**config.mk**
```make
export PLATFORM = ihp-sg13g2
export DESIGN_NAME = gmii_tx_sched
export DESIGN_NICKNAME = d
export VERILOG_FILES = /design/src/rtl/gmii_pkg.sv /design/src/rtl/rr_arbiter.sv /design/src/rtl/gmii_tx_sched.sv
export SDC_FILE = /design/constraint.sdc
export NUM_CORES = 1
export LEC_CHECK = 0
export ABC_AREA = 1
export BUFFER_PORTS_ARGS = -buffer_cell sg13g2_buf_4
export CORE_UTILIZATION = 45
export CTS_CLUSTER_DIAMETER = 60
export CTS_CLUSTER_SIZE = 6
export DETAILED_ROUTE_END_ITERATION = 12
export PLACE_DENSITY_LB_ADDON = 0.1
export SLEW_MARGIN = 20
export SYNTH_ARGS = -nofsm -noshare
export SYNTH_HDL_FRONTEND = slang
export SYNTH_SLANG_ARGS = --single-unit
```
**constraint.sdc**
```tcl
create_clock -name clk_125m -period 2.5 [get_ports clk_125m]
set_input_delay 0 -clock clk_125m [delete_from_list [all_inputs] [get_ports clk_125m]]
set_output_delay 0 -clock clk_125m [all_outputs]
set_load 0.02 [all_outputs]
```
**src/rtl/gmii_pkg.sv**
```systemverilog
// Shared GMII transmit constants, scheduler state encoding and helpers.
package gmii_pkg;

   localparam logic [7:0]  GMII_PRE = 8'h55;
   localparam logic [7:0]  GMII_SFD = 8'hD5;
   localparam int unsigned CNT_W    = 11;

   typedef enum logic [2:0] {
      IDLE,
      PRE,
      SFD,
      DATA,
      ABORT,
      IFG
   } tx_state_t;

   // Index of the set bit in a one-hot vector of up to 8 bits; 0 when none set.
   function automatic logic [2:0] onehot_idx(input logic [7:0] oh);
      onehot_idx = '0;
      for (int unsigned i = 0; i < 8; i++) begin
         if (oh[i]) onehot_idx = 3'(i);
      end
   endfunction

endpackage

```
**src/rtl/rr_arbiter.sv**
```systemverilog
// Round-robin pick among requesters, starting at a registered pointer that
// moves to one past the finishing source when ptr_upd is pulsed.
module rr_arbiter
   import gmii_pkg::*;
#(
   parameter int unsigned NUM_SRC = 2
) (
   input  logic               clk,
   input  logic               rst_n,
   input  logic [NUM_SRC-1:0] req,
   input  logic               ptr_upd,
   input  logic [NUM_SRC-1:0] cur_gnt,
   output logic [NUM_SRC-1:0] gnt
);

   localparam int unsigned PW = (NUM_SRC > 1) ? $clog2(NUM_SRC) : 1;

   logic [PW-1:0] ptr_q;
   logic [PW-1:0] idx;
   logic [2:0]    cur_idx;
   logic          found;

   assign cur_idx = onehot_idx(8'(cur_gnt));

   always_ff @(posedge clk or negedge rst_n) begin
      if (!rst_n) begin
         ptr_q <= '0;
      end else if (ptr_upd) begin
         ptr_q <= (cur_idx == 3'(NUM_SRC - 1)) ? '0 : PW'(cur_idx + 3'd1);
      end
   end

   always_comb begin
      gnt   = '0;
      found = 1'b0;
      idx   = '0;
      for (int unsigned i = 0; i < NUM_SRC; i++) begin
         idx = PW'((32'(ptr_q) + i) % NUM_SRC);
         if (!found && req[idx]) begin
            gnt[idx] = 1'b1;
            found    = 1'b1;
         end
      end
   end

endmodule

```
**src/rtl/gmii_tx_sched.sv**
```systemverilog
// GMII TX frame scheduler: round-robin shares one GMII port among NUM_SRC
// byte-stream sources, adding preamble/SFD and enforcing the inter-frame gap.
module gmii_tx_sched
   import gmii_pkg::*;
#(
   parameter int unsigned NUM_SRC   = 2,
   parameter int unsigned PRE_BYTES = 7,
   parameter int unsigned IFG_BYTES = 12,
   parameter int unsigned MAX_FRAME = 1522
) (
   input  logic                 clk_125m,
   input  logic                 rst_n,
   input  logic [NUM_SRC-1:0]   req,
   output logic [NUM_SRC-1:0]   gnt,
   input  logic [NUM_SRC*8-1:0] din,
   input  logic [NUM_SRC-1:0]   din_vld,
   input  logic [NUM_SRC-1:0]   din_last,
   output logic [NUM_SRC-1:0]   din_ack,
   output logic [7:0]           txd,
   output logic                 tx_en,
   output logic                 tx_er,
   output logic                 tx_abort
);

   tx_state_t          state_q, state_d;
   logic [CNT_W-1:0]   cnt_q, cnt_d, cnt_inc;
   logic [7:0]         txd_d;
   logic               tx_en_d, tx_er_d, abort_d;
   logic [NUM_SRC-1:0] gnt_d, pick;
   logic               ptr_upd;
   logic [7:0]         g_byte;
   logic               g_vld, g_last;

   rr_arbiter #(
      .NUM_SRC (NUM_SRC)
   ) u_arb (
      .clk     (clk_125m),
      .rst_n   (rst_n),
      .req     (req),
      .ptr_upd (ptr_upd),
      .cur_gnt (gnt),
      .gnt     (pick)
   );

   always_comb begin
      g_byte = '0;
      for (int unsigned i = 0; i < NUM_SRC; i++) begin
         if (gnt[i]) g_byte = din[8*i +: 8];
      end
   end

   assign g_vld   = |(din_vld & gnt);
   assign g_last  = |(din_last & gnt);
   assign din_ack = (state_q == SFD || state_q == DATA) ? gnt : '0;
   assign cnt_inc = (cnt_q == '1) ? cnt_q : cnt_q + 1'b1;

   // Outputs are computed for the next cycle and registered, so each state
   // decides what txd/tx_en show one cycle later.
   always_comb begin
      state_d = state_q;
      cnt_d   = cnt_q;
      txd_d   = '0;
      tx_en_d = 1'b0;
      tx_er_d = 1'b0;
      abort_d = 1'b0;
      gnt_d   = gnt;
      ptr_upd = 1'b0;
      case (state_q)
         IDLE: begin
            if (|req) begin
               state_d = PRE;
               cnt_d   = '0;
               txd_d   = GMII_PRE;
               tx_en_d = 1'b1;
               gnt_d   = pick;
            end
         end
         PRE: begin
            tx_en_d = 1'b1;
            if (cnt_q == CNT_W'(PRE_BYTES - 1)) begin
               state_d = SFD;
               cnt_d   = '0;
               txd_d   = GMII_SFD;
            end else begin
               cnt_d = cnt_inc;
               txd_d = GMII_PRE;
            end
         end
         SFD, DATA: begin
            if (!g_vld || (!g_last && cnt_q == CNT_W'(MAX_FRAME - 1))) begin
               state_d = ABORT;
               tx_en_d = 1'b1;
               tx_er_d = 1'b1;
               abort_d = 1'b1;
               gnt_d   = '0;
               ptr_upd = 1'b1;
            end else if (g_last) begin
               state_d = IFG;
               cnt_d   = '0;
               txd_d   = g_byte;
               tx_en_d = 1'b1;
               ptr_upd = 1'b1;
            end else begin
               state_d = DATA;
               cnt_d   = cnt_inc;
               txd_d   = g_byte;
               tx_en_d = 1'b1;
            end
         end
         ABORT: begin
            // Abort cycle already is the last tx_en cycle, so the gap count starts at 1.
            state_d = IFG;
            cnt_d   = CNT_W'(1);
            gnt_d   = '0;
         end
         IFG: begin
            gnt_d = '0;
            if (cnt_q == CNT_W'(IFG_BYTES)) begin
               state_d = IDLE;
               cnt_d   = '0;
            end else begin
               cnt_d = cnt_inc;
            end
         end
         default: begin
            state_d = IDLE;
            cnt_d   = '0;
            gnt_d   = '0;
         end
      endcase
   end

   always_ff @(posedge clk_125m or negedge rst_n) begin
      if (!rst_n) begin
         state_q  <= IDLE;
         cnt_q    <= '0;
         txd      <= '0;
         tx_en    <= 1'b0;
         tx_er    <= 1'b0;
         tx_abort <= 1'b0;
         gnt      <= '0;
      end else begin
         state_q  <= state_d;
         cnt_q    <= cnt_d;
         txd      <= txd_d;
         tx_en    <= tx_en_d;
         tx_er    <= tx_er_d;
         tx_abort <= abort_d;
         gnt      <= gnt_d;
      end
   end

endmodule
```
### After elaboration in Yosys (flattened, before gate mapping)

Cells that the tools add are included.

* register bits after elaboration: 27
* input port bits: 24
* output and inout port bits: 15
* word-level logic and storage cells: 94

* $add $sub $neg: 3
* order comparisons: 4
* equality and inequality tests: 15
* muxes and demuxes: 43
* bitwise operators: 4
* reduce and logical (&&, ||, !) cells: 18

Operator list (count)
* $mux W11: 6
* $pmux W11 S5: 1
* $mux W8: 4
* $pmux W8 S3: 1
* $eq A11 B11 Y1 const B: 2
* $mux W1: 15
* $mux W3: 5
* $pmux W3 S5: 1
* $add A11 B1 Y11 const B: 1
* $eq A11 B3 Y1 const B: 1
* $eq A11 B4 Y1 const B: 1
* $mux W2: 5
* $ne A2 B2 Y1 const B: 5
* $reduce_or A2 Y1: 4
* $mux W7: 1
* $eq A3 B1 Y1 const B: 2
* $eq A3 B2 Y1 const B: 2
* $eq A3 B3 Y1 const B: 2
* $pmux W2 S3: 1
* $reduce_and A3 Y1: 2
* $and A2 B2 Y2: 2
* $logic_and A1 B1 Y1: 4
* $lt A1 B2 Y1 const B: 2
* $logic_not A1 Y1: 3
* other kinds (10): 14

### Logic depth before layout (Yosys ltp)

Gate-level depths: netlist (run 1).

* depth in word-level cells: 9
* depth in mapped cells: 11
* depth with buffers taken out: 11

### Modules after synthesis

From an unflattened synthesis (run 1), not the netlist that was laid out.

* cells, all modules: 218
* area, all modules: 2893.7 um2

Modules (own cells, without submodules)
* gmii_tx_sched: times used 1, cells an instance 207, area each 2768.5 um2, sequential area each 1273.7 um2
* rr_arbiter: times used 1, cells an instance 11, area each 125.2 um2, sequential area each 49.0 um2

### Worst setup path after synthesis (run 1)

Ideal clock, no wire load.

* path type: register to register
* start point: register cnt_q[2]
* end point: register cnt_q[1]
* setup time: 0.117 ns
* data arrival time: 0.919 ns
* slack: 1.464 ns
* cell stages (with the launch flop): 9
* path buffers: 0
* clock period less this slack: 1.036 ns
* cell sequence: dfrbpq_1 > nand2_1 > nor2_2 > nand3_1 > nor2_2 > nand2_2 > a21oi_1 > nand2_1 > nand2_1

* longest elaborated chain between the ends: 5

Ends and longest elaborated chain
* from (decl): line gmii_tx_sched.sv:26 `logic [CNT_W-1:0] cnt_q, cnt_d, cnt_inc;`
* from (signal assigned): line gmii_tx_sched.sv:144 `cnt_q <= cnt_d;`
* $eq A11 B11 Y1, on equally long branches: line gmii_tx_sched.sv:55, gmii_tx_sched.sv:90
* $mux W11 / $logic_and A1 B1 Y1 (equally long branches): line gmii_tx_sched.sv:55, gmii_tx_sched.sv:90
* $mux W11 / $logic_or A1 B1 Y1 (equally long branches): line gmii_tx_sched.sv:97, gmii_tx_sched.sv:90
* $mux W11 / $ne A2 B2 Y1 (equally long branches)
* $pmux W11 S5 / $reduce_and A2 Y1 (equally long branches)

Several ways; a longest one is shown, not always the timed one. The select of a mux whose other input is x is not followed.
A chain may end at the register's enable or synchronous reset.

### Worst setup path after layout (run 1)

* start point: register gnt[1]
* end point: register cnt_q[10]

* longest elaborated chain between the ends: 7

Ends and longest elaborated chain
* from (decl): line gmii_tx_sched.sv:14 `output logic [NUM_SRC-1:0] gnt,`
* from (signal assigned): line gmii_tx_sched.sv:149 `gnt <= gnt_d;`
* $and A2 B2 Y2: line gmii_tx_sched.sv:53 `assign g_last = |(din_last & gnt);`
* $reduce_or A2 Y1: line gmii_tx_sched.sv:53
* $logic_not A1 Y1: line gmii_tx_sched.sv:90 `if (!g_vld || (!g_last && cnt_q == CNT_W'(MAX_FRAME - 1))) begin`
* $logic_and A1 B1 Y1: line gmii_tx_sched.sv:90
* $logic_or A1 B1 Y1: line gmii_tx_sched.sv:90
* $ne A2 B2 Y1 (no source line)
* $reduce_and A2 Y1 (no source line)

Several ways; a longest one is shown, not always the timed one. The select of a mux whose other input is x is not followed.

==> results of run 1 <==
[sequential cells by signal, summed over array words and instances, names as in the netlist]
name	count
cnt_q	11
gnt	2
state_q	3
tx_abort	1
tx_en	1
txd	8
u_arb.ptr_q	1
[routing by layer]
layer / share of wire / GRT usage / vias to the layer above / wire length, µm
Metal4: 0.0063 / 0 / 0 / 34
Metal5: 0 / 0 / - / 0
Metal3: 0.45 / 0.0978 / 10 / 2430
Metal1: - / - / 806 / -
Metal2: 0.54 / 0.154 / 648 / 2930
[critical path: cells and delay by family, from the launching register on]
kind	cells	cell delay, ns
AO/OA/AOI/OAI	1	0.06
buffers and inverters	1	0.19
flip-flops	1	0.24
AND/OR/NAND/NOR	8	0.75
[path summary, 6_finish.rpt]
check,from,slack [ns],cells after the start,end
setup / recovery,gnt[1],1.13,10,cnt_q[10]
hold / removal,din[11],0.02,3,txd[3]
setup reg to reg,gnt[1],1.13,10,cnt_q[10]
hold reg to reg,u_arb.ptr_q,0.31,2,u_arb.ptr_q
max in group asynchronous,rst_n,1.58,4,gnt[1]
min in group asynchronous,rst_n,0.37,2,cnt_q[9]
[per-stage QoR]
| stage | utilization | power, mW | setup WS [ns] | hold WS, ns | instance area (µm²) |
|---|---|---|---|---|---|
| floorplan | - | 1.14 | 1.46 | 0.0970 | 2810 |
| global placement | 0.567 | 1.34 | 1.15 | 0.187 | 3370 |
| detailed placement | 0.567 | 1.34 | 1.15 | 0.184 | 3370 |
| CTS | 0.594 | 1.51 | 1.13 | 0.00594 | 3530 |
| global route | 0.594 | 1.60 | 0.941 | 0.00116 | 3530 |
| finish | 0.594 | 1.50 | 1.13 | 0.0154 | 3530 |
[power by group]
group	switching [mW]	internal [mW]
registers	0.0549	0.751
logic	0.316	0.217
clock network	0.0859	0.0751
[cell families (layout without fill, tap and decap cells)]
group                  Yosys count  count (layout)
AO/OA/AOI/OAI                   35              35
XOR/XNOR                         3               3
buffers and inverters           27              78
flip-flops                      27              27
AND/OR/NAND/NOR                120             120
[area by class of cell]
cell class | instances | area (µm²) | area share
timing repair buffer | 49 | 677 | 0.192
clock inverter | 1 | 5.44 | 0.00154
clock buffer | 5 | 72.6 | 0.0205
inverter | 23 | 127 | 0.0360
sequential | 27 | 1320 | 0.374
multi-input combinational | 158 | 1330 | 0.376
[timing repair]
item	CTS	global route
resized for setup	0	0
endpoints found under the hold margin	8	0
hold buffers	5	0
[synth_stat cells]
library cell     number  area [µm²]
sg13g2_nand3_1       12         109
sg13g2_dfrbpq_1      27        1320
sg13g2_inv_2          1        7.26
sg13g2_nand2b_1       5        45.4
sg13g2_xnor2_1        3        43.5
sg13g2_a22oi_1        8        86.8
sg13g2_nand2_1       65         472
sg13g2_buf_1          3        21.8
sg13g2_inv_1         22         120
sg13g2_nor3_1         5        45.4
sg13g2_a21oi_1       13         118
sg13g2_nand3b_1       1        12.7
sg13g2_nor2b_1        4        36.3
sg13g2_nor2_1        20         145
sg13g2_buf_2          1        9.07
sg13g2_and3_1         1        12.7
sg13g2_nor2_2         3        32.7
sg13g2_o21ai_1       14         127
sg13g2_nand2_2        3        32.7
sg13g2_and2_1         1        9.07
==> metrics, run 1 <==
worst clock skew on the final layout 0.00352 ns; number of nets in the layout 288; total count of hold-check failures in the final report 0; Core ar. 5950 µm²; initial antenna violation count 0; first-iteration detailed-routing DRC count 97; portion of the post-synthesis area used by sequential elements 0.471; full die area 13000 µm²; H-tree Lvls 2; count of input and output buffers 38; TritonCTS clock tree done; Top Ports 39; largest driver fanout on the critical path 8; number of unique standard cell types used by synthesis 20; routed length per instance 20.5 µm; vertical die dimension 114 µm; peak per-stage delay on the critical path 0.24 ns; DRC viols 0; global-route wire length before repair 8960 µm; launching element type of the critical path flop; worst max-slew margin expressed relative to the limit 0.866; cell total after placement 252; combinational family with the most area after synthesis simple AND/OR/NAND/NOR gates; number of inserted filler cells in the final layout 322; Gate Count Post-Synth 212; total clock buffers created by CTS 5; Syn Std Cell Area 2810 µm²; Post-Synthesis Mean Instance Area 13.2 µm²; HPWL after DPL 4320 µm; Tightest Pin Transition 0.335 ns; insertion delay to the later sink of the worst-skew pair 0.19 ns; run status completed; max-cap viol count 0; number of global-route vias before repair 1496; overall via count from detail_route 1464; share of cell area taken by muxes after synthesis 0; most common cell after layout, fill and taps aside sg13g2_nand2_1; final cell count without fillers 263; start-to-end type of the worst setup path flop to flop; First-pass DRT Iterations 4; sort of element at the end of the critical path flop; data required time of the critical path 2.56 ns; share of the synthesized area in compound gates (AO/OA/AOI/OAI) 0.118; simple-gate share of the synthesized area 0.339; overall die width 114 µm; most frequent cells in the layout sg13g2_nand2_1 (65), sg13g2_buf_4 (43), sg13g2_dfrbpq_1 (27); Final Critical Period 1.37 ns; post-detailed-routing wire length 5400 µm; initial core utilization 0.472; post-CTS setup buffer count 0; sum of overflow across all layers after global routing 0; overall routing resource usage 0.0612; number of clock sinks 27; total negative slack 0 ns; Pwr per Cell Area 425 nW/µm²; number of standard-cell rows in the floorplan 20; Max rail drop VDD 5.93 mV; maximum number of pins on one net before global-route repair 9; max-slew violation count 0; Syn Nets 236; number of inserted diodes 0; post-detailed-route via-to-cell ratio 5.57; cells traversed along the worst timing path nand2_1 > nand2_1 > nor2_1 > nand2_1 > nand2_1 > nand2_1 > nand2_2 > buf_1 > nand2_1 > o21ai_1; cell seen most often among critical-path stages sg13g2_nand2_1; Warnings, synthesis 1; cell leakage power 174 nW; share of layout cells above drive strength 1 0.190; post-route fraction of the period consumed by the critical path 0.549; RSZ-0062 raised after global routing false; global placement routability congestion 0.450; TAP cells 0; XOR/XNOR share of the synthesized area 0.0155; class of the worst hold path primary input to flop; number of flip-flops and latches in the synthesized netlist 27; pins over their fanout limit 0; Clock Path Buffers 2; data arrival at the endpoint of the critical path 1.43 ns; final setup violating endpoints 0; Highest Clock Rate 0.729 GHz; synthesis-to-layout area growth 25.8%; critical-path cell with the highest stage delay sg13g2_dfrbpq_1; clock slew at reported path FFs 0.05 ns; post-route antenna net violation count 0; root buffer selected by CTS sg13g2_buf_4
(Power assumes the default switching activity.)
==> run 2: changes to the inputs <==
Clock period 2.5 ns to 1.3 ns, I/O delays scaled along.
==> metrics, run 2 (same netlist as run 1, synthesis figures left out) <==
global-route wire length before repair 8830 µm (-1.4%); RSZ-0062 raised after global routing false; overall via count from detail_route 1465 (+0.068%); post-route fraction of the period consumed by the critical path 0.899 (+0.350); Highest Clock Rate 0.855 GHz (+17%); wire length the detailed router placed on Metal2 2940 µm (about the same); total negative slack 0 ns (unchanged); synthesis-to-layout area growth 27.3%; count of input and output buffers 38 (unchanged); full die area 13000 µm² (unchanged); number of clock sinks 27 (unchanged); run status completed; cells traversed along the worst timing path nand2_1 > nor2_1 > nand3_1 > nor2_2 > nand2_2 > a21oi_1 > nand2_1 > nand2_1; largest register by flop count cnt_q; number of inserted diodes 0 (unchanged); sum of overflow across all layers after global routing 0 (unchanged); Metal3 wire len 2410 µm (-1.1%); class of the worst hold path primary input to flop; cell leakage power 168 nW (-3.6%); Clock Path Buffers 2 (unchanged); maximum number of pins on one net before global-route repair 9 (unchanged); post-route design area 3570 µm² (+1.2%); flip-flop count of the largest register, all copies and words added 11 (unchanged); pins over their fanout limit 0 (unchanged); final cell count without fillers 271 (+3.0%); total clock buffers created by CTS 5 (unchanged); H-tree Lvls 2 (unchanged); utilization after layout 0.601 (+0.00701); cell seen most often among critical-path stages sg13g2_nand2_1; insertion delay to the later sink of the worst-skew pair 0.19 ns (about the same); vertical die dimension 114 µm (unchanged); number of standard-cell rows in the floorplan 20 (unchanged); post-route antenna net violation count 0 (unchanged); final setup violating endpoints 0 (unchanged); data arrival at the endpoint of the critical path 1.24 ns (-0.19 ns); max-slew violation count 0 (unchanged); launching element type of the critical path flop; sort of element at the end of the critical path flop; global placement routability congestion 0.448 (-0.60%); post-detailed-routing wire length 5430 µm (+0.57%); Core ar. 5950 µm² (unchanged); root buffer selected by CTS sg13g2_buf_4; most common cell after layout, fill and taps aside sg13g2_nand2_1; HPWL after DPL 4420 µm (+2.3%); standard cell area after detailed placement 3440 µm² (+1.9%); Top Ports 39 (unchanged); routed length on Metal4 89 µm (+160%); cell total after placement 261 (+3.6%); Pwr per Cell Area 818 nW/µm² (+93%); share of layout cells above drive strength 1 0.192 (+0.00177); critical-path cell with the highest stage delay sg13g2_dfrbpq_1; Max rail drop VDD 5.82 mV (-1.8%); final setup margin 0.131 ns (-0.997 ns); overall die width 114 µm (unchanged); initial antenna violation count 0 (unchanged); minimum hold slack 0.0133 ns (-0.00219 ns); Final Critical Period 1.17 ns (-0.203 ns); TAP cells 0 (unchanged); most frequent cells in the layout sg13g2_nand2_1 (65), sg13g2_buf_4 (44), sg13g2_dfrbpq_1 (27); worst clock skew on the final layout 0.00529 ns (+0.00177 ns); number of global-route vias before repair 1484 (-0.80%); power after layout 2.92 mW (+95%); clock slew at reported path FFs 0.05 ns (about the same); overall routing resource usage 0.0598 (-0.00145); peak per-stage delay on the critical path 0.24 ns (about the same); number of inserted filler cells in the final layout 336 (+4.3%); worst setup slack before clock tree synthesis 0.0873 ns (-1.06 ns); start-to-end type of the worst setup path flop to flop; worst max-slew margin expressed relative to the limit 0.874 (+0.00763); routed length per instance 20.1 µm (-2.4%); TritonCTS clock tree done; number of nets in the layout 296 (+2.8%); First-pass DRT Iterations 4 (unchanged); data required time of the critical path 1.37 ns (-1.19 ns); max-cap viol count 0 (unchanged); first-iteration detailed-routing DRC count 92 (-5.2%); Tightest Pin Transition 0.316 ns (-0.0191 ns); initial core utilization 0.472 (unchanged); registers with the highest flip-flop counts cnt_q (11), txd (8), state_q (3); DRC viols 0 (unchanged); largest driver fanout on the critical path 8 (unchanged); total count of hold-check failures in the final report 0 (unchanged); post-detailed-route via-to-cell ratio 5.41 (-2.9%)
run 2: power by group:
group          total (mW)  internal, mW  switching (mW)
sequential           1.54          1.44           0.101
clock               0.312         0.145           0.167
combinational        1.07         0.453           0.615
total                2.92          2.04           0.882
run 2: critical path, delay by kind of cell, from the launching register on:
family             cells  cell delay (ns)
and+or+nand+nor        7             0.72
AOI/OAI and AO/OA      1             0.10
DFF                    1             0.24
run 2: repair_timing:
action                                  4_1_cts  5_1_grt
resized for setup                             0        3
endpoints found under the hold margin         2        0
setup buffers                                 0        2
endpoints found under the setup margin        0        7
hold buffers                                  2        0
run 2: worst paths after layout:
path | from | end | slack (ns) | cells after the start
hold reg to reg | u_arb.ptr_q | u_arb.ptr_q | 0.31 | 2
hold / removal | din[3] | txd[3] | 0.01 | 3
min in group asynchronous | rst_n | cnt_q[7] | 0.02 | 1
setup reg to reg | cnt_q[5] | cnt_q[1] | 0.13 | 8
max in group asynchronous | rst_n | txd[1] | 1.00 | 2
setup / recovery | cnt_q[5] | cnt_q[1] | 0.13 | 8
run 2: layer usage:
layer	part of all wire	track usage
Metal5	0	0
Metal4	0.016	0
Metal3	0.44	0.0924
Metal2	0.54	0.154
run 2: cell type report:
| type | count | area [µm²] | share of cell area |
|---|---|---|---|
| multi-input combinational | 158 | 1330 | 0.373 |
| timing repair buffer | 57 | 715 | 0.200 |
| clock inverter | 1 | 5.44 | 0.00152 |
| sequential | 27 | 1320 | 0.370 |
| inverter | 23 | 127 | 0.0355 |
| clock buffer | 5 | 72.6 | 0.0203 |
==> run 3: changes to the inputs <==
Settings changed: CTS_BUF_LIST set to sg13g2_buf_8 sg13g2_buf_16.
Clock period 1.3 ns to 1.1 ns, I/O delays scaled along.
==> metrics, run 3 (same netlist as run 1, synthesis figures left out) <==
start-to-end type of the worst setup path flop to flop; post-route fraction of the period consumed by the critical path 0.996 (+0.0966); data required time of the critical path 1.13 ns (-0.24 ns); total count of hold-check failures in the final report 0 (unchanged); peak per-stage delay on the critical path 0.20 ns (-0.04 ns); max-cap viol count 0 (unchanged); first-iteration detailed-routing DRC count 94 (+2.2%); TritonCTS clock tree done; max-slew violation count 0 (unchanged); initial core utilization 0.472 (unchanged); vertical die dimension 114 µm (unchanged); count of input and output buffers 38 (unchanged); run status completed; launching element type of the critical path flop; Top Ports 39 (unchanged); number of standard-cell rows in the floorplan 20 (unchanged); final cell count without fillers 302 (+11%); post-route design area 3950 µm² (+11%); buffering stage count on the worst path with inverters included 1 (+1); critical-path cell with the highest stage delay sg13g2_dfrbpq_2; cell leakage power 149 nW (-11%); root buffer selected by CTS sg13g2_buf_8; HPWL after DPL 4830 µm (+9.3%); minimum hold slack 0.0317 ns (+0.0185 ns); global-route wire length before repair 9110 µm (+3.2%); global placement routability congestion 0.448 (about the same); RSZ-0062 raised after global routing true; data arrival at the endpoint of the critical path 1.12 ns (-0.12 ns); post-route antenna net violation count 0 (unchanged); most common cell after layout, fill and taps aside sg13g2_nand2_1; total clock buffers created by CTS 5 (unchanged); power after layout 3.91 mW (+34%); synthesis-to-layout area growth 40.7%; flip-flop count of the largest register, all copies and words added 11 (unchanged); hold-fix buffers at CTS 0 (-2); maximum number of pins on one net before global-route repair 9 (unchanged); cell total after placement 281 (+7.7%); number of global-route vias before repair 1532 (+3.2%); registers with the highest flip-flop counts cnt_q (11), txd (8), state_q (3); class of the worst hold path primary input to flop; cell seen most often among critical-path stages sg13g2_nand2_1; post-detailed-route via-to-cell ratio 5.33 (-1.3%); initial antenna violation count 0 (unchanged); Highest Clock Rate 0.913 GHz (+6.7%); routed length per instance 20.5 µm (+2.1%); Core ar. 5950 µm² (unchanged); overall die width 114 µm (unchanged); H-tree Lvls 2 (unchanged); most frequent cells in the layout sg13g2_nand2_1 (53), sg13g2_buf_1 (41), sg13g2_buf_4 (39); insertion delay to the later sink of the worst-skew pair 0.14 ns (-0.05 ns); cells traversed along the worst timing path nand2_2 > nor2_2 > nand3_1 > nor2_2 > nand2_2 > buf_1 > nand2_1 > nand2_1 > nand2_1; number of clock sinks 27 (unchanged); utilization after layout 0.664 (+0.0634); overall via count from detail_route 1611 (+10%); Pwr per Cell Area 989 nW/µm² (+21%); worst setup slack before clock tree synthesis -0.0313 ns (-0.119 ns); share of layout cells above drive strength 1 0.298 (+0.106); final setup margin 0.00455 ns (-0.126 ns); CP delay by family, top simple AND/OR/NAND/NOR gates; number of nets in the layout 327 (+10%); Final Critical Period 1.10 ns (-0.0735 ns); overall routing resource usage 0.0638 (+0.00403); sort of element at the end of the critical path flop; Max rail drop VDD 5.99 mV (+2.9%); worst max-slew margin expressed relative to the limit 0.909 (+0.0345); largest driver fanout on the critical path 8 (unchanged); sum of overflow across all layers after global routing 0 (unchanged); standard cell area after detailed placement 3600 µm² (+4.7%); number of inserted diodes 0 (unchanged); Tightest Pin Transition 0.229 ns (-0.0865 ns); First-pass DRT Iterations 4 (unchanged); clock slew at reported path FFs 0.03 ns (-0.02 ns); largest register by flop count cnt_q; number of inserted filler cells in the final layout 325 (-3.3%); Clock Path Buffers 2 (unchanged); total negative slack 0 ns (unchanged); pins over their fanout limit 0 (unchanged); DRC viols 0 (unchanged); final setup violating endpoints 0 (unchanged); post-detailed-routing wire length 6190 µm (+14%); worst clock skew on the final layout 0.00203 ns (-0.00326 ns); TAP cells 0 (unchanged); full die area 13000 µm² (unchanged)
==> run 3: path summary, 6_finish.rpt <==
check / end / slack, ns / start / depth (start not counted)
min: gnt[1] / 0.03 / req[1] / 3
min in group asynchronous: cnt_q[6] / 0.06 / rst_n / 1
max: cnt_q[4] / 0.005 / cnt_q[1] / 9
max in group asynchronous: cnt_q[2] / 0.75 / rst_n / 2
max reg2reg: cnt_q[4] / 0.005 / cnt_q[1] / 9
min reg2reg: u_arb.ptr_q / 0.31 / u_arb.ptr_q / 2
==> run 3: worst register-to-register path: stages (launching register included) <==
cell	delay, ns
sg13g2_dfrbpq_2	0.20
sg13g2_nand2_2	0.06
sg13g2_nor2_2	0.09
sg13g2_nand3_1	0.13
sg13g2_nor2_2	0.09
sg13g2_nand2_2	0.12
sg13g2_buf_1	0.10
sg13g2_nand2_1	0.05
sg13g2_nand2_1	0.08
sg13g2_nand2_1	0.04
==> run 3: cell type report <==
type | count | area [µm²] | share of cell area
Clock buffer | 5 | 118 | 0.0298
Inverter | 23 | 132 | 0.0335
Timing Repair Buffer | 88 | 951 | 0.241
Multi-Input combinational cell | 158 | 1410 | 0.356
Sequential cell | 27 | 1340 | 0.339
Clock inverter | 1 | 5.44 | 0.00138
==> run 3: power by group <==
group | total [mW] | switching, mW | internal, mW
sequential | 1.85 | 0.117 | 1.73
clock | 0.573 | 0.235 | 0.339
combinational | 1.49 | 0.833 | 0.656
==> run 3: metal layers <==
layer / global-route usage / vias up / routed length, µm
Metal5: 0 / - / 0
Metal2: 0.171 / 700 / 3540
Metal3: 0.0933 / 28 / 2470
Metal1: - / 883 / -
Metal4: 0 / 0 / 174
==> run 3: repair_timing <==
action,in CTS,in global routing
setup buffers,3,12
pin swaps,2,9
endpoints found under the setup margin,4,21
gates cloned,0,0
gates resized for setup,3,33
